This run uses the ASAP7 PDK with modified .lib files. The gates' delay, capacitance and power values were changed, so the results differ from those of the original ASAP7. The other PDK files (.lef, .gds, wire RC) are unchanged.

### src/rtl/riscv_pipe_pkg.sv
// Shared types and defaults for the RISC-V pipeline registers.
package riscv_pipe_pkg;

    localparam int XLEN_DEF       = 32;
    localparam int REG_ADDR_W_DEF = 5;
    localparam int RES_SRC_W_DEF  = 2;

    // Default-width view of the EX->MEM payload, fields in port order.
    typedef struct packed {
        logic                      mem_write;
        logic                      reg_write;
        logic [RES_SRC_W_DEF-1:0]  result_src;
        logic [REG_ADDR_W_DEF-1:0] rd;
        logic [XLEN_DEF-1:0]       alu_result;
        logic [XLEN_DEF-1:0]       write_data;
        logic [XLEN_DEF-1:0]       pc_plus_4;
    } ex_mem_payload_t;

    typedef enum logic [1:0] {
        EMPTY = 2'd0,
        ONE   = 2'd1,
        TWO   = 2'd2
    } pipe_state_e;

    function automatic logic [1:0] state_occupancy(input pipe_state_e s);
        case (s)
            EMPTY:   return 2'd0;
            ONE:     return 2'd1;
            TWO:     return 2'd2;
            default: return 2'd0;
        endcase
    endfunction

endpackage

### src/rtl/pipe_skid_buf.sv
// Generic 2-entry valid/ready skid buffer with flush; SKID_EN=0 collapses it
// to a single register with a combinational ready pass-through.
module pipe_skid_buf
    import riscv_pipe_pkg::*;
#(
    parameter int W       = 8,
    parameter int SKID_EN = 1
) (
    input  logic         clk,
    input  logic         rst_n,
    input  logic         flush,
    input  logic         in_valid,
    output logic         in_ready,
    input  logic [W-1:0] in_data,
    output logic         out_valid,
    input  logic         out_ready,
    output logic [W-1:0] out_data,
    output logic [1:0]   occupancy
);

    pipe_state_e  state_q, state_d;
    logic [W-1:0] main_q, main_d;
    logic [W-1:0] skid_q, skid_d;
    logic         up_xfer_s;
    logic         dn_xfer_s;

    assign out_valid = (state_q != EMPTY);
    assign out_data  = main_q;
    assign occupancy = state_occupancy(state_q);
    assign up_xfer_s = in_valid & in_ready;
    assign dn_xfer_s = out_valid & out_ready;

    // Upstream ready: registered-only with a skid entry, else pass-through.
    always_comb begin
        in_ready = 1'b0;
        if (SKID_EN != 0) begin
            in_ready = (state_q != TWO);
        end else begin
            in_ready = !out_valid | out_ready;
        end
    end

    // Next-state and payload steering; flush beats every transfer.
    always_comb begin
        state_d = state_q;
        main_d  = main_q;
        skid_d  = skid_q;
        if (flush) begin
            state_d = EMPTY;
        end else begin
            case (state_q)
                EMPTY: begin
                    if (up_xfer_s) begin
                        main_d  = in_data;
                        state_d = ONE;
                    end else begin
                        state_d = EMPTY;
                    end
                end
                ONE: begin
                    if (up_xfer_s && dn_xfer_s) begin
                        main_d = in_data;
                    end else if (up_xfer_s) begin
                        if (SKID_EN != 0) begin
                            skid_d  = in_data;
                            state_d = TWO;
                        end else begin
                            main_d = in_data;
                        end
                    end else if (dn_xfer_s) begin
                        state_d = EMPTY;
                    end else begin
                        state_d = ONE;
                    end
                end
                TWO: begin
                    if (dn_xfer_s) begin
                        main_d  = skid_q;
                        state_d = ONE;
                    end else begin
                        state_d = TWO;
                    end
                end
                default: state_d = EMPTY;
            endcase
        end
    end

    // State and payload registers.
    always_ff @(posedge clk or negedge rst_n) begin
        if (!rst_n) begin
            state_q <= EMPTY;
            main_q  <= {W{1'b0}};
            skid_q  <= {W{1'b0}};
        end else begin
            state_q <= state_d;
            main_q  <= main_d;
            skid_q  <= skid_d;
        end
    end

endmodule

### src/rtl/exe_mem_pipe_reg.sv
// EX->MEM pipeline register with valid/ready stall, flush and optional skid entry.
module exe_mem_pipe_reg
    import riscv_pipe_pkg::*;
#(
    parameter int XLEN       = XLEN_DEF,
    parameter int REG_ADDR_W = REG_ADDR_W_DEF,
    parameter int RES_SRC_W  = RES_SRC_W_DEF,
    parameter int SKID_EN    = 1
) (
    input  logic                  clk,
    input  logic                  rst_n,
    input  logic                  flush,
    input  logic                  valid_exe,
    output logic                  ready_exe,
    input  logic                  mem_write_exe,
    input  logic                  reg_write_exe,
    input  logic [RES_SRC_W-1:0]  result_src_exe,
    input  logic [REG_ADDR_W-1:0] rd_exe,
    input  logic [XLEN-1:0]       alu_result_exe,
    input  logic [XLEN-1:0]       write_data_exe,
    input  logic [XLEN-1:0]       pc_plus_4_exe,
    output logic                  valid_m,
    input  logic                  ready_m,
    output logic                  mem_write_m,
    output logic                  reg_write_m,
    output logic [RES_SRC_W-1:0]  result_src_m,
    output logic [REG_ADDR_W-1:0] rd_m,
    output logic [XLEN-1:0]       alu_result_m,
    output logic [XLEN-1:0]       write_data_m,
    output logic [XLEN-1:0]       pc_plus_4_m,
    output logic [1:0]            occupancy
);

    localparam int PW = 2 + RES_SRC_W + REG_ADDR_W + 3 * XLEN;

    logic [PW-1:0] in_pl_s;
    logic [PW-1:0] out_pl_s;
    logic          mem_write_s;
    logic          reg_write_s;

    assign in_pl_s = {mem_write_exe, reg_write_exe, result_src_exe, rd_exe,
                      alu_result_exe, write_data_exe, pc_plus_4_exe};

    pipe_skid_buf #(
        .W       (PW),
        .SKID_EN (SKID_EN)
    ) u_buf (
        .clk       (clk),
        .rst_n     (rst_n),
        .flush     (flush),
        .in_valid  (valid_exe),
        .in_ready  (ready_exe),
        .in_data   (in_pl_s),
        .out_valid (valid_m),
        .out_ready (ready_m),
        .out_data  (out_pl_s),
        .occupancy (occupancy)
    );

    assign {mem_write_s, reg_write_s, result_src_m, rd_m,
            alu_result_m, write_data_m, pc_plus_4_m} = out_pl_s;

    // A bubble must never write memory or the register file.
    assign mem_write_m = mem_write_s & valid_m;
    assign reg_write_m = reg_write_s & valid_m;

endmodule

### config.mk
export PLATFORM = asap7
export DESIGN_NAME = exe_mem_pipe_reg
export DESIGN_NICKNAME = d
export VERILOG_FILES = /design/src/rtl/riscv_pipe_pkg.sv /design/src/rtl/pipe_skid_buf.sv /design/src/rtl/exe_mem_pipe_reg.sv
export SDC_FILE = /design/constraint.sdc
export NUM_CORES = 1
export LEC_CHECK = 0
export BUFFER_PORTS_ARGS = -buffer_cell BUFx2_ASAP7_75t_R
export CAP_MARGIN = 5
export CORE_AREA = 2.5 2.5 29 29.2
export CORNER = WC
export CTS_CLUSTER_DIAMETER = 8
export DETAILED_ROUTE_END_ITERATION = 8
export DIE_AREA = 0 0 31.5 31.7
export PLACE_DENSITY = 0.4
export SYNTH_ARGS = -nofsm -noshare
export SYNTH_HDL_FRONTEND = slang
export SYNTH_SLANG_ARGS = --single-unit
export WC_NLDM_LIB_FILES = /design/modified/asap7sc7p5t_AO_RVT_SS_nldm_211120.lib /design/modified/asap7sc7p5t_INVBUF_RVT_SS_nldm_220122.lib /design/modified/asap7sc7p5t_OA_RVT_SS_nldm_211120.lib /design/modified/asap7sc7p5t_SIMPLE_RVT_SS_nldm_211120.lib /design/modified/asap7sc7p5t_SEQ_RVT_SS_nldm_220123.lib
### constraint.sdc
# times in ps, capacitances in fF
create_clock -name clk -period 1400 [get_ports clk]
set_input_delay 350 -clock clk [delete_from_list [all_inputs] [get_ports clk]]
set_output_delay 350 -clock clk [all_outputs]
set_load 2 [all_outputs]
### asap7_excerpts/config.mk
# Excerpt of asap7/config.mk
# The design's config.mk overrides what is set with ?=.
export DONT_USE_CELLS          = *x1p*_ASAP7* *xp*_ASAP7*
export DONT_USE_CELLS          += SDF* ICG*
export PLACE_DENSITY ?= 0.60
export MIN_ROUTING_LAYER       ?= M2
export MIN_CLK_ROUTING_LAYER   ?= M4
export MAX_ROUTING_LAYER       ?= M7
### asap7_excerpts/tech.lef
# Excerpt of asap7/lef/asap7_tech_1x_201209.lef
LAYER M1
  TYPE ROUTING ;
  DIRECTION VERTICAL ;
  PITCH 0.036 ;
  WIDTH 0.018 ;
END M1
LAYER M2
  TYPE ROUTING ;
  DIRECTION HORIZONTAL ;
  WIDTH 0.018 ;
  PITCH 0.045 0.036 ;
END M2
LAYER M3
  TYPE ROUTING ;
  DIRECTION VERTICAL ;
  PITCH 0.036 ;
  WIDTH 0.018 ;
END M3
LAYER M4
  TYPE ROUTING ;
  DIRECTION HORIZONTAL ;
  PITCH 0.048 ;
  WIDTH 0.024 ;
END M4
LAYER M5
  TYPE ROUTING ;
  DIRECTION VERTICAL ;
  PITCH 0.048 ;
  WIDTH 0.024 ;
END M5
LAYER M6
  TYPE ROUTING ;
  DIRECTION HORIZONTAL ;
  PITCH 0.064 ;
  WIDTH 0.032 ;
END M6
LAYER M7
  TYPE ROUTING ;
  DIRECTION VERTICAL ;
  PITCH 0.064 ;
  WIDTH 0.032 ;
  TYPE ROUTING ;
  DIRECTION VERTICAL ;
END M7
# Excerpt of asap7/lef/asap7sc7p5t_28_R_1x_220121a.lef
SITE asap7sc7p5t
  CLASS CORE ;
  SIZE 0.054 BY 0.270 ;
END asap7sc7p5t
### asap7_excerpts/setRC.tcl
# Excerpt of asap7/setRC.tcl
# Resistance in kohm and capacitance in fF, per um of wire. Final timing uses extracted values instead.
set_layer_rc -layer M2 -resistance 4.62311E-02 -capacitance 1.84542E-01
set_layer_rc -layer M3 -resistance 3.63251E-02 -capacitance 1.53955E-01
set_layer_rc -layer M4 -resistance 2.03083E-02 -capacitance 1.89434E-01
set_layer_rc -layer M5 -resistance 1.93005E-02 -capacitance 1.71593E-01
set_layer_rc -layer M6 -resistance 1.18619E-02 -capacitance 1.76146E-01
set_layer_rc -layer M7 -resistance 1.25311E-02 -capacitance 1.47030E-01
set_wire_rc -signal -resistance 3.23151E-02 -capacitance 1.73323E-01
set_wire_rc -clock -resistance 5.13971E-02 -capacitance 1.44549E-01
### asap7_excerpts/modified/cells.lib
/* Modified .lib (not the original ASAP7 values) */
/* Excerpt of the modified library that the flow read. It holds, for a selection of cell families,
   the type with the most total area after synthesis (run 1). It also covers part of the worst setup
   path after layout (run 1). Delay tables are given for some arcs of that path, cut to the rows and
   columns near its slews and loads. The other tables are samples, cut to their first index points.
   All files have the units and conditions of the first. Everything else is left out. */
/* /design/modified/asap7sc7p5t_AO_RVT_SS_nldm_211120.lib (modified) */
library (asap7sc7p5t_AO_RVT_SS_nldm_211120) {
  delay_model : table_lookup;
  capacitive_load_unit (1,ff);
  leakage_power_unit : "1pW";
  time_unit : "1ps";
  voltage_unit : "1V";
  nom_voltage : 0.63;
  lu_table_template (delay_template_7x7_x1) {
    variable_1 : input_net_transition;
    variable_2 : total_output_net_capacitance;
  }
  power_lut_template (power_template_7x7_x1) {
    variable_1 : input_transition_time;
    variable_2 : total_output_net_capacitance;
  }
  cell (AOI21x1_ASAP7_75t_R) {
    area : 0.11664;
    leakage_power () {
      value : 3201.52;
    }
    pin (Y) {
      direction : output;
      function : "(!A1 * !B) + (!A2 * !B)";
      timing () {
        related_pin : "A1";
        timing_sense : negative_unate;
        timing_type : combinational;
        cell_rise (delay_template_7x7_x1) {
          index_1 ("5, 10, 20");
          index_2 ("0.36, 0.72, 1.44");
          values ( \
            "18.1872, 21.8991, 29.0461", \
            "19.9824, 23.7213, 30.9718", \
            "23.3799, 27.3014, 34.59" \
          );
        }
      }
      internal_power () {
        related_pin : "B";
        when : "(!A1 * !A2)";
        rise_power (power_template_7x7_x1) {
          index_1 ("5, 10");
          index_2 ("0.36, 0.72, 1.44");
          values ( \
            "0.228743, 0.231544, 0.234269", \
            "0.224801, 0.226287, 0.230142" \
          );
        }
      }
    }
    pin (A1) {
      direction : input;
      capacitance : 0.947094;
    }
    pin (A2) {
      direction : input;
      capacitance : 0.814524;
    }
    pin (B) {
      direction : input;
      capacitance : 0.981042;
    }
  }
}
/* /design/modified/asap7sc7p5t_INVBUF_RVT_SS_nldm_220122.lib (modified) */
library (asap7sc7p5t_INVBUF_RVT_SS_nldm_211120) {
  lu_table_template (delay_template_7x7_x1) {
    variable_1 : input_net_transition;
    variable_2 : total_output_net_capacitance;
  }
  power_lut_template (power_template_7x7_x1) {
    variable_1 : input_transition_time;
    variable_2 : total_output_net_capacitance;
  }
  cell (BUFx2_ASAP7_75t_R) {
    area : 0.0729;
    leakage_power () {
      value : 2451.67;
    }
    pin (Y) {
      direction : output;
      function : "A";
      timing () {
        related_pin : "A";
        timing_sense : positive_unate;
        timing_type : combinational;
        cell_fall (delay_template_7x7_x1) {
          index_1 ("20, 40, 80, 160");
          index_2 ("1.44, 2.88, 5.76");
          values ( \
            "44.4938, 50.7694, 61.4347", \
            "53.9854, 60.2714, 70.8943", \
            "68.9662, 75.6689, 86.7005", \
            "88.5528, 95.9739, 107.584" \
          );
        }
      }
      internal_power () {
        related_pin : "A";
        rise_power (power_template_7x7_x1) {
          index_1 ("5, 10");
          index_2 ("1.44, 2.88, 5.76");
          values ( \
            "0.0999618, 0.104515, 0.108078", \
            "0.0985799, 0.10298, 0.106581" \
          );
        }
      }
    }
    pin (A) {
      direction : input;
      capacitance : 0.5065;
    }
  }
  cell (INVx11_ASAP7_75t_R) {
    area : 0.18954;
    pin (Y) {
      direction : output;
      function : "!A";
      timing () {
        related_pin : "A";
        timing_sense : negative_unate;
        timing_type : combinational;
        cell_fall (delay_template_7x7_x1) {
          index_1 ("160, 320");
          index_2 ("23.04, 46.08, 92.16");
          values ( \
            "82.8216, 115.802, 163.654", \
            "112.514, 159.084, 226.338" \
          );
        }
      }
    }
    pin (A) {
      direction : input;
      capacitance : 5.68866;
    }
  }
  cell (INVx1_ASAP7_75t_R) {
    area : 0.04374;
    leakage_power () {
      value : 693.015;
    }
    pin (Y) {
      direction : output;
      function : "!A";
    }
    pin (A) {
      direction : input;
      capacitance : 0.561403;
    }
  }
}
/* /design/modified/asap7sc7p5t_OA_RVT_SS_nldm_211120.lib (modified) */
library (asap7sc7p5t_OA_RVT_SS_nldm_211120) {
  lu_table_template (delay_template_7x7_x1) {
    variable_1 : input_net_transition;
    variable_2 : total_output_net_capacitance;
  }
  cell (OAI21x1_ASAP7_75t_R) {
    area : 0.11664;
    leakage_power () {
      value : 2367.42;
    }
    pin (Y) {
      direction : output;
      function : "(!A1 * !A2) + (!B)";
      timing () {
        related_pin : "A1";
        timing_sense : negative_unate;
        timing_type : combinational;
        cell_rise (delay_template_7x7_x1) {
          index_1 ("5, 10, 20");
          index_2 ("0.72, 1.44, 2.88");
          values ( \
            "20.4013, 26.7142, 39.1461", \
            "22.3059, 28.5888, 41.1101", \
            "26.3903, 32.689, 45.2332" \
          );
        }
      }
    }
    pin (A1) {
      direction : input;
      capacitance : 1.10022;
    }
    pin (A2) {
      direction : input;
      capacitance : 0.935573;
    }
    pin (B) {
      direction : input;
      capacitance : 1.24929;
    }
  }
}
/* /design/modified/asap7sc7p5t_SIMPLE_RVT_SS_nldm_211120.lib (modified) */
library (asap7sc7p5t_SIMPLE_RVT_SS_nldm_211120) {
  lu_table_template (delay_template_7x7_x1) {
    variable_1 : input_net_transition;
    variable_2 : total_output_net_capacitance;
  }
  cell (AND2x2_ASAP7_75t_R) {
    area : 0.08748;
    pin (Y) {
      direction : output;
      function : "(A * B)";
      timing () {
        related_pin : "B";
        timing_sense : positive_unate;
        timing_type : combinational;
        cell_fall (delay_template_7x7_x1) {
          index_1 ("80, 160, 320");
          index_2 ("1.44, 2.88");
          values ( \
            "92.6511, 101.62", \
            "119.848, 129.499", \
            "155.806, 166.78" \
          );
        }
      }
    }
    pin (A) {
      direction : input;
      capacitance : 0.492246;
    }
    pin (B) {
      direction : input;
      capacitance : 0.539427;
    }
  }
  cell (AND4x1_ASAP7_75t_R) {
    area : 0.10206;
    leakage_power () {
      value : 1272.73;
    }
    pin (Y) {
      direction : output;
      function : "(A * B * C * D)";
    }
    pin (A) {
      direction : input;
      capacitance : 0.608367;
    }
    pin (B) {
      direction : input;
      capacitance : 0.562035;
    }
    pin (C) {
      direction : input;
      capacitance : 0.55804;
    }
    pin (D) {
      direction : input;
      capacitance : 0.579129;
    }
  }
  cell (NAND2x1_ASAP7_75t_R) {
    area : 0.08748;
    leakage_power () {
      value : 856.716;
    }
    pin (Y) {
      direction : output;
      function : "(!A) + (!B)";
      timing () {
        related_pin : "A";
        timing_sense : negative_unate;
        timing_type : combinational;
        cell_rise (delay_template_7x7_x1) {
          index_1 ("5, 10");
          index_2 ("0.72, 1.44, 2.88");
          values ( \
            "15.5491, 20.4795, 30.1325", \
            "17.257, 22.2298, 31.9229" \
          );
        }
      }
    }
    pin (A) {
      direction : input;
      capacitance : 0.804662;
    }
    pin (B) {
      direction : input;
      capacitance : 0.804266;
    }
  }
  cell (NOR2x1_ASAP7_75t_R) {
    area : 0.08748;
    leakage_power () {
      value : 1447.21;
    }
    pin (Y) {
      direction : output;
      function : "(!A * !B)";
      timing () {
        related_pin : "A";
        timing_sense : negative_unate;
        timing_type : combinational;
        cell_rise (delay_template_7x7_x1) {
          index_1 ("5, 10, 20");
          index_2 ("0.72, 1.44");
          values ( \
            "17.152, 22.8716", \
            "19.1595, 24.9215", \
            "22.6347, 28.4398" \
          );
        }
      }
    }
    pin (A) {
      direction : input;
      capacitance : 0.695752;
    }
    pin (B) {
      direction : input;
      capacitance : 0.707184;
    }
  }
  cell (OR3x1_ASAP7_75t_R) {
    area : 0.08748;
    leakage_power () {
      value : 1321.91;
    }
    pin (Y) {
      direction : output;
      function : "(A) + (B) + (C)";
      timing () {
        related_pin : "A";
        timing_sense : positive_unate;
        timing_type : combinational;
        cell_rise (delay_template_7x7_x1) {
          index_1 ("5, 10");
          index_2 ("0.72, 1.44");
          values ( \
            "18.8658, 23.6451", \
            "20.5761, 25.379" \
          );
        }
      }
    }
    pin (A) {
      direction : input;
      capacitance : 0.565654;
    }
    pin (B) {
      direction : input;
      capacitance : 0.52623;
    }
    pin (C) {
      direction : input;
      capacitance : 0.526767;
    }
  }
  cell (TIEHIx1_ASAP7_75t_R) {
    area : 0.04374;
    leakage_power () {
      value : 1.32037;
    }
    pin (H) {
      direction : output;
      function : "1";
    }
  }
}
/* /design/modified/asap7sc7p5t_SEQ_RVT_SS_nldm_220123.lib (modified) */
library (asap7sc7p5t_SEQ_RVT_SS_nldm_220123) {
  lu_table_template (delay_template_7x7) {
    variable_1 : input_net_transition;
    variable_2 : total_output_net_capacitance;
  }
  power_lut_template (passive_power_template_7x1) {
    variable_1 : input_transition_time;
  }
  cell (DFFASRHQNx1_ASAP7_75t_R) {
    area : 0.37908;
    leakage_power () {
      value : 6487.11;
    }
    pin (QN) {
      direction : output;
      function : "IQN";
      timing () {
        related_pin : "CLK";
        timing_sense : non_unate;
        timing_type : rising_edge;
        cell_rise (delay_template_7x7) {
          index_1 ("20, 40");
          index_2 ("11.52, 23.04");
          values ( \
            "176.808, 256.998", \
            "184.356, 264.639" \
          );
        }
      }
    }
    pin (CLK) {
      direction : input;
      capacitance : 0.47738;
      internal_power () {
        when : "(!D * !RESETN * !SETN * !QN)";
        rise_power (passive_power_template_7x1) {
          index_1 ("5, 10, 20");
          values ( \
            "0.193164, 0.191733, 0.189467" \
          );
        }
      }
    }
    pin (D) {
      direction : input;
      capacitance : 0.580592;
    }
    pin (RESETN) {
      direction : input;
      capacitance : 0.774428;
    }
    pin (SETN) {
      direction : input;
      capacitance : 1.12905;
    }
    ff (IQN,IQNN) {
      clear : "!SETN";
      clocked_on : "CLK";
      next_state : "!D";
      preset : "!RESETN";
    }
  }
}
The following results are with the modified .lib, not the original.
### Word-level counts from Yosys, hierarchy flattened

Cells that the tools add are included.

* register bits: 212
* input bits: 110
* output and inout port bits: 109

* eq/ne operators: 7
* mux-type cells: 12
* bitwise gates (word level): 6
* reductions and logical operators: 6

Operator list (number)
* 105-bit two-way mux: 3
* 105-bit one-hot mux with 3 select lines: 1
* 2-bit two-way mux: 4
* 2-bit by 1-bit inequality test with 1-bit output (second input constant): 3
* 2-bit one-hot mux with 3 select lines: 1
* 5-bit AND reduction: 1
* 1-bit AND: 4
* 2-bit one-hot mux with 2 select lines: 1
* 4-bit AND reduction: 1
* 3-bit inequality test (second input constant): 1
* 3-bit nonzero test: 1
* 2-bit by 1-bit equality test with 1-bit output (second input constant): 1
* 2-bit equality test (second input constant): 1
* 2-bit logical NOT: 1
* 1-bit two-way mux: 2
* 2-bit inequality test (second input constant): 1
* 1-bit inverter: 2
* 2-bit nonzero test: 1
* 1-bit logical AND: 1

### Depth between registers and ports, before layout

Gate-level depths: netlist (run 1).

* depth in word-level cells: 7
* mapped depth: 8
* gate-level depth less buffers: 4

### Modules after synthesis

From an unflattened synthesis (run 1), not the netlist that was laid out.

* cells, all modules: 1076
* area, all modules: 159.184 um2

By module, submodules not included
* pipe_skid_buf: times used 1, cells an instance 1074, area an instance 158.893 um2, seq. area each 80.365 um2
* exe_mem_pipe_reg: times used 1, cells an instance 2, area an instance 0.292 um2, seq. area each 0.000 um2

### Worst setup path before layout (run 1)

Ideal clock, no wire load.

* path type: register to output
* start: register u_buf.state_q[0]
* end: output occupancy[0]
* arrival time: 422.1 ps
* data required time: 1050.0 ps
* setup slack: 627.9 ps
* stages on the path, launching flop included: 6
* cells stage by stage: DFFASRHQNx1 > BUFx6f > INVx3 > BUFx2 > BUFx2 > AND2x2

* longest elaborated chain between the ends: 2
* elaborated cells between the ends (all ways): 3
* classes of those cells: 2 x eq/ne; 1 x mux

RTL lines
* from (decl): RTL line pipe_skid_buf.sv:21 `pipe_state_e state_q, state_d;`
* from (signal assigned): RTL line pipe_skid_buf.sv:96 `state_q <= state_d;`
* 2-bit equality test or 2-bit by 1-bit equality test with 1-bit output (tied branches): RTL line riscv_pipe_pkg.sv:26 `case (s)`
* 2-bit one-hot mux with 2 select lines (*): RTL line riscv_pipe_pkg.sv:26
* to (decl): RTL line exe_mem_pipe_reg.sv:31 `output logic [1:0] occupancy`

Every way passes the cells marked *; elsewhere a longest branch is shown, timed or not.

### Worst setup path after layout (run 1)

Ends and elaborated chain as after synthesis.

### The excerpt's cells in the synthesized netlist (run 1)

Instances and area
* DFFASRHQNx1: number 212, area of all instances 80.365 um2
* BUFx2: number 183, area of all instances 13.341 um2
* AOI21x1: number 108, area of all instances 12.597 um2
* OAI21x1: number 105, area of all instances 12.247 um2
* AND4x1: number 106, area of all instances 10.818 um2
* NOR2x1: number 106, area of all instances 9.273 um2
* OR3x1: number 106, area of all instances 9.273 um2
* INVx1: number 106, area of all instances 4.636 um2
* NAND2x1: number 4, area of all instances 0.350 um2
* AND2x2: number 3, area of all instances 0.262 um2
* TIEHIx1: number 1, area of all instances 0.044 um2
* types not in the excerpt (10): number 138, area of all instances 13.530 um2
* total: number 1178, area of all instances 166.737 um2

### Slew, load and delay along the final worst setup path (run 1)

Loads are pin plus wire capacitance. Wire resistance can move a delay away from a plain table lookup.

* path type: register to output
* clock arrival at the launching flip-flop: 199.2 ps

Arcs
* DFFASRHQNx1: timing arc CLK to QN, edge in and out rise to rise, wire delay to the input 0.0 ps, input slew 29.7 ps, output load 13.89 fF, cell delay 195.5 ps
* INVx11: timing arc A to Y, edge in and out rise to fall, wire delay to the input 2.7 ps, input slew 239.1 ps, output load 53.37 fF, cell delay 137.3 ps
* AND2x2: timing arc B to Y, edge in and out fall to fall, wire delay to the input 24.9 ps, input slew 201.9 ps, output load 1.90 fF, cell delay 132.3 ps
* BUFx2: timing arc A to Y, edge in and out fall to fall, wire delay to the input 0.5 ps, input slew 44.6 ps, output load 2.89 fF, cell delay 61.8 ps

* arrival time: 755.0 ps
* data required time: 1050.0 ps
* setup slack: 295.0 ps

The following results are with the modified .lib, not the original.
==> results of run 1 <==
[final cells by class]
class                           instances  area share
Tie cell                              212      0.0464
Multi-Input combinational cell        650       0.324
Timing Repair Buffer                  243      0.0941
Inverter                              107      0.0244
Clock inverter                         17      0.0188
Clock buffer                           33      0.0543
Sequential cell                       212       0.402
Tap cell                              246      0.0359
[stage by stage]
stage	std cells	area, um2
2_1_floorplan	1389	176
3_3_place_gp	1670	185
3_5_place_dp	1670	185
4_1_cts	1720	200
5_1_grt	1720	200
6_report	1720	200
[Yosys cell counts, drive strengths merged]
master and count:
TIEHI 1, BUF 208, OR3 106, NAND2 5, NOR2 106, OA211 1, OAI21 105, OA21 1
AO21 108, DFFASRHQN 212, AOI21 108, AND3 1, AND2 3, INV 107, AND4 106
[cells by family after synthesis]
logic type / Yosys count
other cells: 1
simple gates: 327
flops: 212
buf+inv: 315
compound gates: 323
[placed cells by master, fill, tap and decap left out, drive strengths merged]
cell and count:
NOR2 106, OAI21 105, AO21 108, INV 115
AOI21 108, OA21 1, TIEHI 212, OR3 106
AND2 3, OA211 1, AND3 1, DFFASRHQN 212
AND4 106, NAND2 5, CKINVDC 9, BUF 276
[how the worst max path moves through the flow]
stage	cells after the start	from	endpoint
floorplan	5	u_buf.state_q[0]	occupancy[0]
global placement	6	valid_exe	u_buf.out_data[54]
detailed placement	6	valid_exe	u_buf.out_data[54]
CTS	3	u_buf.state_q[0]	occupancy[0]
global route	3	u_buf.state_q[0]	occupancy[0]
finish	3	u_buf.state_q[0]	occupancy[0]
[power by group through the flow]
| stage | Clock, uW | Sequential, uW | Combinational, uW |
|---|---|---|---|
| 2_1_floorplan | 0 | 182 | 94.5 |
| 3_5_place_dp | 0 | 185 | 113 |
| 4_1_cts | 188 | 183 | 113 |
| 5_1_grt | 194 | 185 | 119 |
| 3_3_place_gp | 0 | 185 | 112 |
| 6_report | 184 | 182 | 111 |
[per-layer routing]
metal / vias up / routed length (um) / GRT usage
M7: - / 0 / 0
M6: 0 / 0 / 0
M5: 0 / 229 / 0.0153
M4: 147 / 474 / 0.0280
M3: 509 / 2060 / 0.101
M2: 6627 / 1830 / 0.120
M1: 4218 / - / -
[state kept, by name (all words and copies together) (netlist names)]
| name | flops |
|---|---|
| u_buf.state_q | 2 |
| u_buf.skid_q | 105 |
| u_buf.out_data | 105 |
==> impl_metrics.env, run 1 <==
export IMPL_netlist_top_cells_area="DFFASRHQNx1 48%, BUFx2 8.0%, AOI21x1 7.6%"
export IMPL_power_frac_comb=0.233
export IMPL_ys_types=21
export IMPL_rr_worst_depth=6
export IMPL_slew_headroom=0.0305
export IMPL_grt_pass1_wl_mm=6.81
export IMPL_hold_start="u_buf.out_data[21]"
export IMPL_switchingPower_uw=161
export IMPL_power_density_nw_per_um2=2390
export IMPL_slowest_delay_ps=196
export IMPL_coreArea_um2=700
export IMPL_grt_pass1_vias=10643
export IMPL_synth_compound_area_share=0.207
export IMPL_crit_required_ps=1050
export IMPL_ctsHoldBuffers=0
export IMPL_yosysSeqAreaShare=0.482
export IMPL_ant_nets=0
export IMPL_yosysTopAreaCellShare=0.482
export IMPL_post_route_util=0.285
export IMPL_crit_path_cell_trace="INVx11 -> AND2x2 -> BUFx2"
export IMPL_fin_worst_skew_ps=22.0
export IMPL_period_needed_ps=1105
export IMPL_rsz0062_at_grt="false"
export IMPL_worst_ep_arrival_time_ps=755
export IMPL_p_sw_frac=0.338
export IMPL_clock_latency_ps=199
export IMPL_rows=98
export IMPL_fillCellCount=3290
export IMPL_drc=0
export IMPL_drtIter0Drc=203
export IMPL_grt_usage=0.0537
export IMPL_grt_max_degree=71
export IMPL_fmax_mhz=905
export IMPL_synth_seq_cells=212
export IMPL_clockBufferDepth=3
export IMPL_port_buffer_count=218
export IMPL_hpwlAfterDp_mm=3.08
export IMPL_finalSetupViolCount=0
export IMPL_final_max_slew_viol_count=0
export IMPL_cts_tree="done"
export IMPL_diodes=0
export IMPL_cts_buffers=27
export IMPL_ios=219
export IMPL_layout_drive_gt1_share=0.205
export IMPL_dieHeight_um=31.7
export IMPL_cp_start_kind="flip-flop"
export IMPL_initial_utilization=0.238
export IMPL_syn_to_final_growth_pct=19.8
export IMPL_root_buffer="BUFx8"
export IMPL_gp_congestion=0.512
export IMPL_dieArea_um2=999
export IMPL_min_delay_path_class="reg2reg"
export IMPL_syn_area_um2=167
export IMPL_dp_slack_ps=364
export IMPL_gr_total_overflow=0
export IMPL_ys_warn_count=1
export IMPL_holdWs_ps=101
export IMPL_clockPowerShare=0.385
export IMPL_worstSetupPathType="reg2out"
export IMPL_syn_area_per_cell_um2=0.142
export IMPL_r2r_slack_ps=438
export IMPL_nets=1563
export IMPL_min_to="u_buf.out_data[21]"
export IMPL_endpoint_kind="output port"
export IMPL_die_w_um=31.5
export IMPL_critPathBufInv=2
export IMPL_synth_top_area_cell="DFFASRHQNx1"
export IMPL_synth_comb_area_leader="compound AO/OA/AOI/OAI gates"
export IMPL_crit_path_max_fanout=59
export IMPL_worstHoldPathCells=1
export IMPL_timing_rr_start="u_buf.state_q[0]"
export IMPL_p_int_uw=314
export IMPL_synthCells=1178
export IMPL_p_leak_uw=2.43
export IMPL_power_uw=477
export IMPL_fin_ws_ps=295
export IMPL_synthAdderAreaFrac=0
export IMPL_cts_resized=0
export IMPL_drt_pre_antenna_iters=4
export IMPL_cts_max_level=1
export IMPL_drv_cap=0
export IMPL_finalCritPeriodShare=0.789
export IMPL_postCtsSetupBuffers=0
export IMPL_tns_ps=0
export IMPL_synthSimpleGateAreaFrac=0.181
export IMPL_hold_violations=0
export IMPL_pwr_share_seq=0.382
export IMPL_r2r_end="u_buf.skid_q[1]"
export IMPL_multi_input_area_um2=64.7
export IMPL_ir_drop_uv=854
export IMPL_ff_latch_area_um2=80.4
export IMPL_cpMaxStageDelayCell="DFFASRHQNx1"
export IMPL_vias=11501
export IMPL_worstMarginPinSlew_ps=310
export IMPL_wl_per_cell_um=2.67
export IMPL_routed_wl_mm=4.59
export IMPL_vias_per_cell=6.69
export IMPL_cts_sinks=212
export IMPL_status="completed"
export IMPL_synthXorXnorAreaFrac=0
export IMPL_cp_top_family="buffers and inverters"
export IMPL_clkTransAtPathRegs_ps=30
(Power assumes the default switching activity.)
==> run 2: changes to the inputs <==
- ABC_AREA: default -> 1
- CORE_AREA: 2.5 2.5 29 29.2 -> 2.5 2.5 32.5 32.7
- DIE_AREA: 0 0 31.5 31.7 -> 0 0 35 35.2
- clock period: 1400 -> 1105 ps (I/O delays scaled with it)
The following results are with the modified .lib, not the original.
==> run 2 against run 1 <==
Combinational power is 86% higher; count of clock-buffer cells in the layout is 7 higher; sequential share of layout area is 7.9 points lower; clock skew is 1.0 ps lower; wire length grew 24%; non-clock buffer count grew 10; critical path type unchanged; critical endpoint is now occupancy[1]; largest power group unchanged.
==> impl_metrics.env, run 2 <==
export IMPL_period_needed_ps=974
export IMPL_r2r_slack_ps=272
export IMPL_wl_per_cell_um=2.59
export IMPL_worstSetupPathType="reg2out"
export IMPL_die_w_um=35
export IMPL_wl_m4_um=465
export IMPL_grt_pass1_wl_mm=8.26
export IMPL_slew_headroom=0.113
export IMPL_hold_violations=0
export IMPL_fin_worst_skew_ps=21.0
export IMPL_multi_input_area_um2=108
export IMPL_m2_length_mm=2.49
export IMPL_syn_area_um2=214
export IMPL_ff_latch_area_um2=80.4
export IMPL_synth_async_sr_flop_share=1.00
export IMPL_drv_cap=0
export IMPL_worstMarginPinSlew_ps=284
export IMPL_status="completed"
export IMPL_ios=219
export IMPL_cts_resized=0
export IMPL_gp_congestion=0.530
export IMPL_clock_latency_ps=199
export IMPL_synthCells=1605
export IMPL_clockBufferDepth=3
export IMPL_cts_sinks=212
export IMPL_clkTransAtPathRegs_ps=28
export IMPL_cts_tree="done"
export IMPL_ant_nets=0
export IMPL_power_density_nw_per_um2=2570
export IMPL_grt_usage=0.0543
export IMPL_p_leak_uw=2.25
export IMPL_crit_path_cell_trace="INVx11 -> NAND2x2 -> INVx1 -> BUFx2"
export IMPL_synth_seq_cells=212
export IMPL_synth_most_common_cell="NAND2x1"
export IMPL_holdWs_ps=108
export IMPL_final_cell_area_um2=248
export IMPL_post_route_util=0.277
export IMPL_ys_top_cells_by_count="637 x NAND2x1, 318 x NAND3x1, 214 x INVx1"
export IMPL_diodes=0
export IMPL_dpl_instance_area_um2=236
export IMPL_ys_warn_count=1
export IMPL_synth_top_area_cell="DFFASRHQNx1"
export IMPL_power_uw=638
export IMPL_worst_ep_arrival_time_ps=698
export IMPL_finalCritPeriodShare=0.882
export IMPL_grt_pass1_vias=12477
export IMPL_crit_path_max_fanout=18
export IMPL_min_delay_path_class="in2async"
export IMPL_tns_ps=0
export IMPL_final_cell_mix="637 x NAND2x1, 318 x NAND3x1, 226 x BUFx2, 214 x INVx1"
export IMPL_fillCellCount=4176
export IMPL_crit_required_ps=829
export IMPL_ir_drop_uv=1070
export IMPL_nets=2004
export IMPL_dieHeight_um=35.2
export IMPL_initial_utilization=0.239
export IMPL_cts_buffers=29
export IMPL_port_buffer_count=218
export IMPL_vias_per_cell=6.14
export IMPL_netlist_top_cells_area="DFFASRHQNx1 38%, NAND2x1 26%, NAND3x1 24%"
export IMPL_cp_start_kind="flip-flop"
export IMPL_coreArea_um2=897
export IMPL_syn_area_per_cell_um2=0.133
export IMPL_ys_types=20
export IMPL_root_buffer="BUFx8"
export IMPL_m3_length_mm=2.46
export IMPL_final_max_slew_viol_count=0
export IMPL_cts_max_level=1
export IMPL_rsz0062_at_grt="false"
export IMPL_grt_max_degree=51
export IMPL_finalSetupViolCount=0
export IMPL_gr_total_overflow=0
export IMPL_routed_wl_mm=5.69
export IMPL_layout_drive_gt1_share=0.165
export IMPL_yosysSeqAreaShare=0.375
export IMPL_dieArea_um2=1230
export IMPL_postCtsSetupBuffers=0
export IMPL_fmax_mhz=1030
export IMPL_vias=13471
export IMPL_ctsHoldBuffers=0
export IMPL_rows=111
export IMPL_drc=0
export IMPL_synth_ff_type="DFFASRHQNx1"
export IMPL_cpMaxStageDelayCell="DFFASRHQNx1"
export IMPL_yosysTopAreaCellShare=0.375
export IMPL_drt_pre_antenna_iters=4
export IMPL_hpwlAfterDp_mm=3.84
export IMPL_syn_to_final_growth_pct=16.0
export IMPL_drtIter0Drc=226
export IMPL_slowest_delay_ps=173
export IMPL_endpoint_kind="output port"
export IMPL_final_common_cell="NAND2x1"
run 2: cells by family (layout without fill, tap and decap cells):
group / Yosys count / after routing / synth area share
DFF: 212 / 212 / 0.375
and+or+nand+nor: 968 / 968 / 0.505
buffers and inverters: 422 / 521 / 0.118
AOI/OAI and AO/OA: 2 / 2 / 0.00109
other: 1 / 212 / 0.000204
run 2: report_power, final:
| group | internal (uW) | switching [uW] |
|---|---|---|
| Sequential | 195 | 12.1 |
| Clock | 128 | 94.9 |
| Combinational | 69.4 | 135 |
| Total | 393 | 242 |
run 2: worst paths after layout:
check,cells after the start,from,end
setup / recovery,4,u_buf.state_q[1],occupancy[1]
hold / removal,1,rst_n,u_buf.out_data[48]
setup reg to reg,7,u_buf.state_q[1],u_buf.out_data[80]
hold reg to reg,3,u_buf.out_data[22],u_buf.out_data[22]
max in group asynchronous,2,rst_n,u_buf.out_data[37]
min in group clk,3,flush,u_buf.state_q[1]
run 2: worst max-delay path: cells and delay by family, from the launching register on:
kind | cells | cell delay, ps
buffers and inverters | 3 | 232
flip-flops | 1 | 173
AND/OR/NAND/NOR | 1 | 91
run 2: cell type report:
class / instances / share of cell area
inverter: 216 / 0.0389
sequential: 212 / 0.323
tie: 212 / 0.0373
tap: 278 / 0.0326
multi-input combinational: 970 / 0.437
clock buffer: 40 / 0.0455
timing repair buffer: 253 / 0.0796
clock inverter: 12 / 0.00599
run 2: metrics by stage:
step	cells	setup slack, ps
4_1_cts	2193	102
3_5_place_dp	2141	162
2_1_floorplan	1816	411
6_report	2193	131
5_1_grt	2193	81.8
3_3_place_gp	2141	163
run 2: per-layer routing:
layer  vias up  part of all wire  GRT usage
M7           -                 0          0
M6           0                 0          0
M5           0             0.047     0.0150
M4         139             0.082     0.0213
M3         504              0.43     0.0987
M2        7730              0.44      0.131
M1        5098                 -          -
==> run 3: changes to the inputs <==
- RECOVER_POWER: default -> 25
- clock period: 1105 -> 1190 ps (I/O delays scaled with it)
The following results are with the modified .lib, not the original.
==> run 3 against run 2 <==
Via count rose by 0.98%; the flow now finishes with violations (max-slew violations); critical path depth did not move; non-clock buffer count rose by 1; die area did not move; sequential share of layout area rose by 0.099 points; critical path type unchanged.
==> impl_metrics.env, run 3 (same netlist as run 2, synthesis figures left out) <==
export IMPL_grt_pass1_wl_mm=8.23
export IMPL_drc=0
export IMPL_hpwlAfterDp_mm=3.77
export IMPL_postCtsSetupBuffers=0
export IMPL_syn_to_final_growth_pct=15.7
export IMPL_ios=219
export IMPL_clkTransAtPathRegs_ps=26
export IMPL_fmax_mhz=939
export IMPL_port_buffer_count=218
export IMPL_worst_ep_arrival_time_ps=768
export IMPL_crit_path_cell_trace="INVx11 -> NAND2x2 -> INVx1 -> BUFx2"
export IMPL_gp_congestion=0.528
export IMPL_drtIter0Drc=243
export IMPL_violations="max-slew violations"
export IMPL_worstMarginPinSlew_ps=488
export IMPL_clockBufferDepth=3
export IMPL_ff_latch_area_um2=80.4
export IMPL_cts_resized=0
export IMPL_clock_latency_ps=202
export IMPL_crit_required_ps=893
export IMPL_final_common_cell="NAND2x1"
export IMPL_min_delay_path_class="reg2reg"
export IMPL_worstSetupPathType="reg2out"
export IMPL_ctsHoldBuffers=0
export IMPL_gr_total_overflow=0
export IMPL_cts_sinks=212
export IMPL_grt_usage=0.0543
export IMPL_slowest_delay_ps=170
export IMPL_dieArea_um2=1230
export IMPL_cts_max_level=1
export IMPL_power_density_nw_per_um2=2370
export IMPL_status="finished with violations"
export IMPL_multi_input_area_um2=108
export IMPL_period_needed_ps=1065
export IMPL_root_buffer="BUFx8"
export IMPL_cpMaxStageDelayCell="DFFASRHQNx1"
export IMPL_slew_headroom=-0.525
export IMPL_diodes=0
export IMPL_cts_buffers=29
export IMPL_vias_per_cell=6.20
export IMPL_layoutNonFillerInstCount=2194
export IMPL_final_max_slew_viol_count=171
export IMPL_nets=2005
export IMPL_tns_ps=0
export IMPL_place_inst=2142
export IMPL_grt_pass1_vias=12449
export IMPL_vias=13603
export IMPL_crit_path_max_fanout=35
export IMPL_wl_per_cell_um=2.61
export IMPL_p_leak_uw=2.22
export IMPL_finalCritPeriodShare=0.895
export IMPL_endpoint_kind="output port"
export IMPL_rsz0062_at_grt="false"
export IMPL_cp_start_kind="flip-flop"
export IMPL_fillCellCount=4133
export IMPL_drt_pre_antenna_iters=4
export IMPL_routed_wl_mm=5.73
export IMPL_post_route_util=0.276
export IMPL_cts_tree="done"
export IMPL_ir_drop_uv=1030
export IMPL_grt_max_degree=53
export IMPL_layout_drive_gt1_share=0.165
export IMPL_dieHeight_um=35.2
export IMPL_final_cell_mix="637 x NAND2x1, 318 x NAND3x1, 233 x BUFx2, 214 x INVx1"
export IMPL_drv_cap=0
export IMPL_coreArea_um2=897
export IMPL_die_w_um=35
export IMPL_hold_violations=0
export IMPL_finalSetupViolCount=0
export IMPL_rows=111
export IMPL_ant_nets=0
export IMPL_fin_worst_skew_ps=18.3
export IMPL_initial_utilization=0.239
-- run 3: changes by cell type in the layout (fill, tap and decap cells not counted), sizes merged --
cell / change
INV: +2
BUF: -1
-- run 3: worst max-delay path, delay by kind of cell (launching register included) --
| family | cells | cell delay, ps |
|---|---|---|
| buf+inv | 3 | 278 |
| flops | 1 | 170 |
| simple gates | 1 | 110 |
-- run 3: final cells by class --
cell class	count	area share
clock inverter	14	0.00665
sequential	212	0.324
tie	212	0.0374
inverter	216	0.0390
multi-input combinational	970	0.438
tap	278	0.0327
timing repair buffer	254	0.0794
clock buffer	38	0.0424
-- run 3: final timing paths --
| path | slack, ps | from | depth (start not counted) | endpoint |
|---|---|---|---|---|
| min reg2reg | 122 | u_buf.out_data[45] | 3 | u_buf.out_data[45] |
| min | 122 | u_buf.out_data[45] | 3 | u_buf.out_data[45] |
| max in group asynchronous | 401 | rst_n | 3 | u_buf.out_data[48] |
| min in group asynchronous | 194 | rst_n | 1 | u_buf.out_data[46] |
| max | 125 | u_buf.state_q[1] | 4 | occupancy[1] |
| max reg2reg | 334 | u_buf.state_q[1] | 8 | u_buf.out_data[92] |
-- run 3: per-stage QoR --
| step | worst slack [ps] | total power, uW | hold slack (ps) | instance area [um2] |
|---|---|---|---|---|
| 2_1_floorplan | 474 | 357 | 117 | 223 |
| 3_3_place_gp | 314 | 392 | 122 | 236 |
| 3_5_place_dp | 314 | 393 | 121 | 236 |
| 4_1_cts | 96.7 | 596 | 104 | 248 |
| 5_1_grt | 71.9 | 616 | 116 | 248 |
| 6_report | 125 | 586 | 122 | 248 |
-- run 3: where the power goes --
group / leakage, uW / total (uW) / switching (uW) / internal (uW)
Combinational: 1.14 / 192 / 127 / 64.4
Clock: 0.314 / 200 / 88.4 / 112
Sequential: 0.774 / 194 / 11.3 / 181
Total: 2.22 / 586 / 226 / 357
-- run 3: routing by layer --
layer  vias up  global-route usage  routed length [um]
M1        5100                   -                   -
M2        7849               0.125                2420
M3         508               0.103                2550
M4         146              0.0237                 500
M5           0              0.0142                 259
M6           0                   0                   0
M7           -                   0                   0
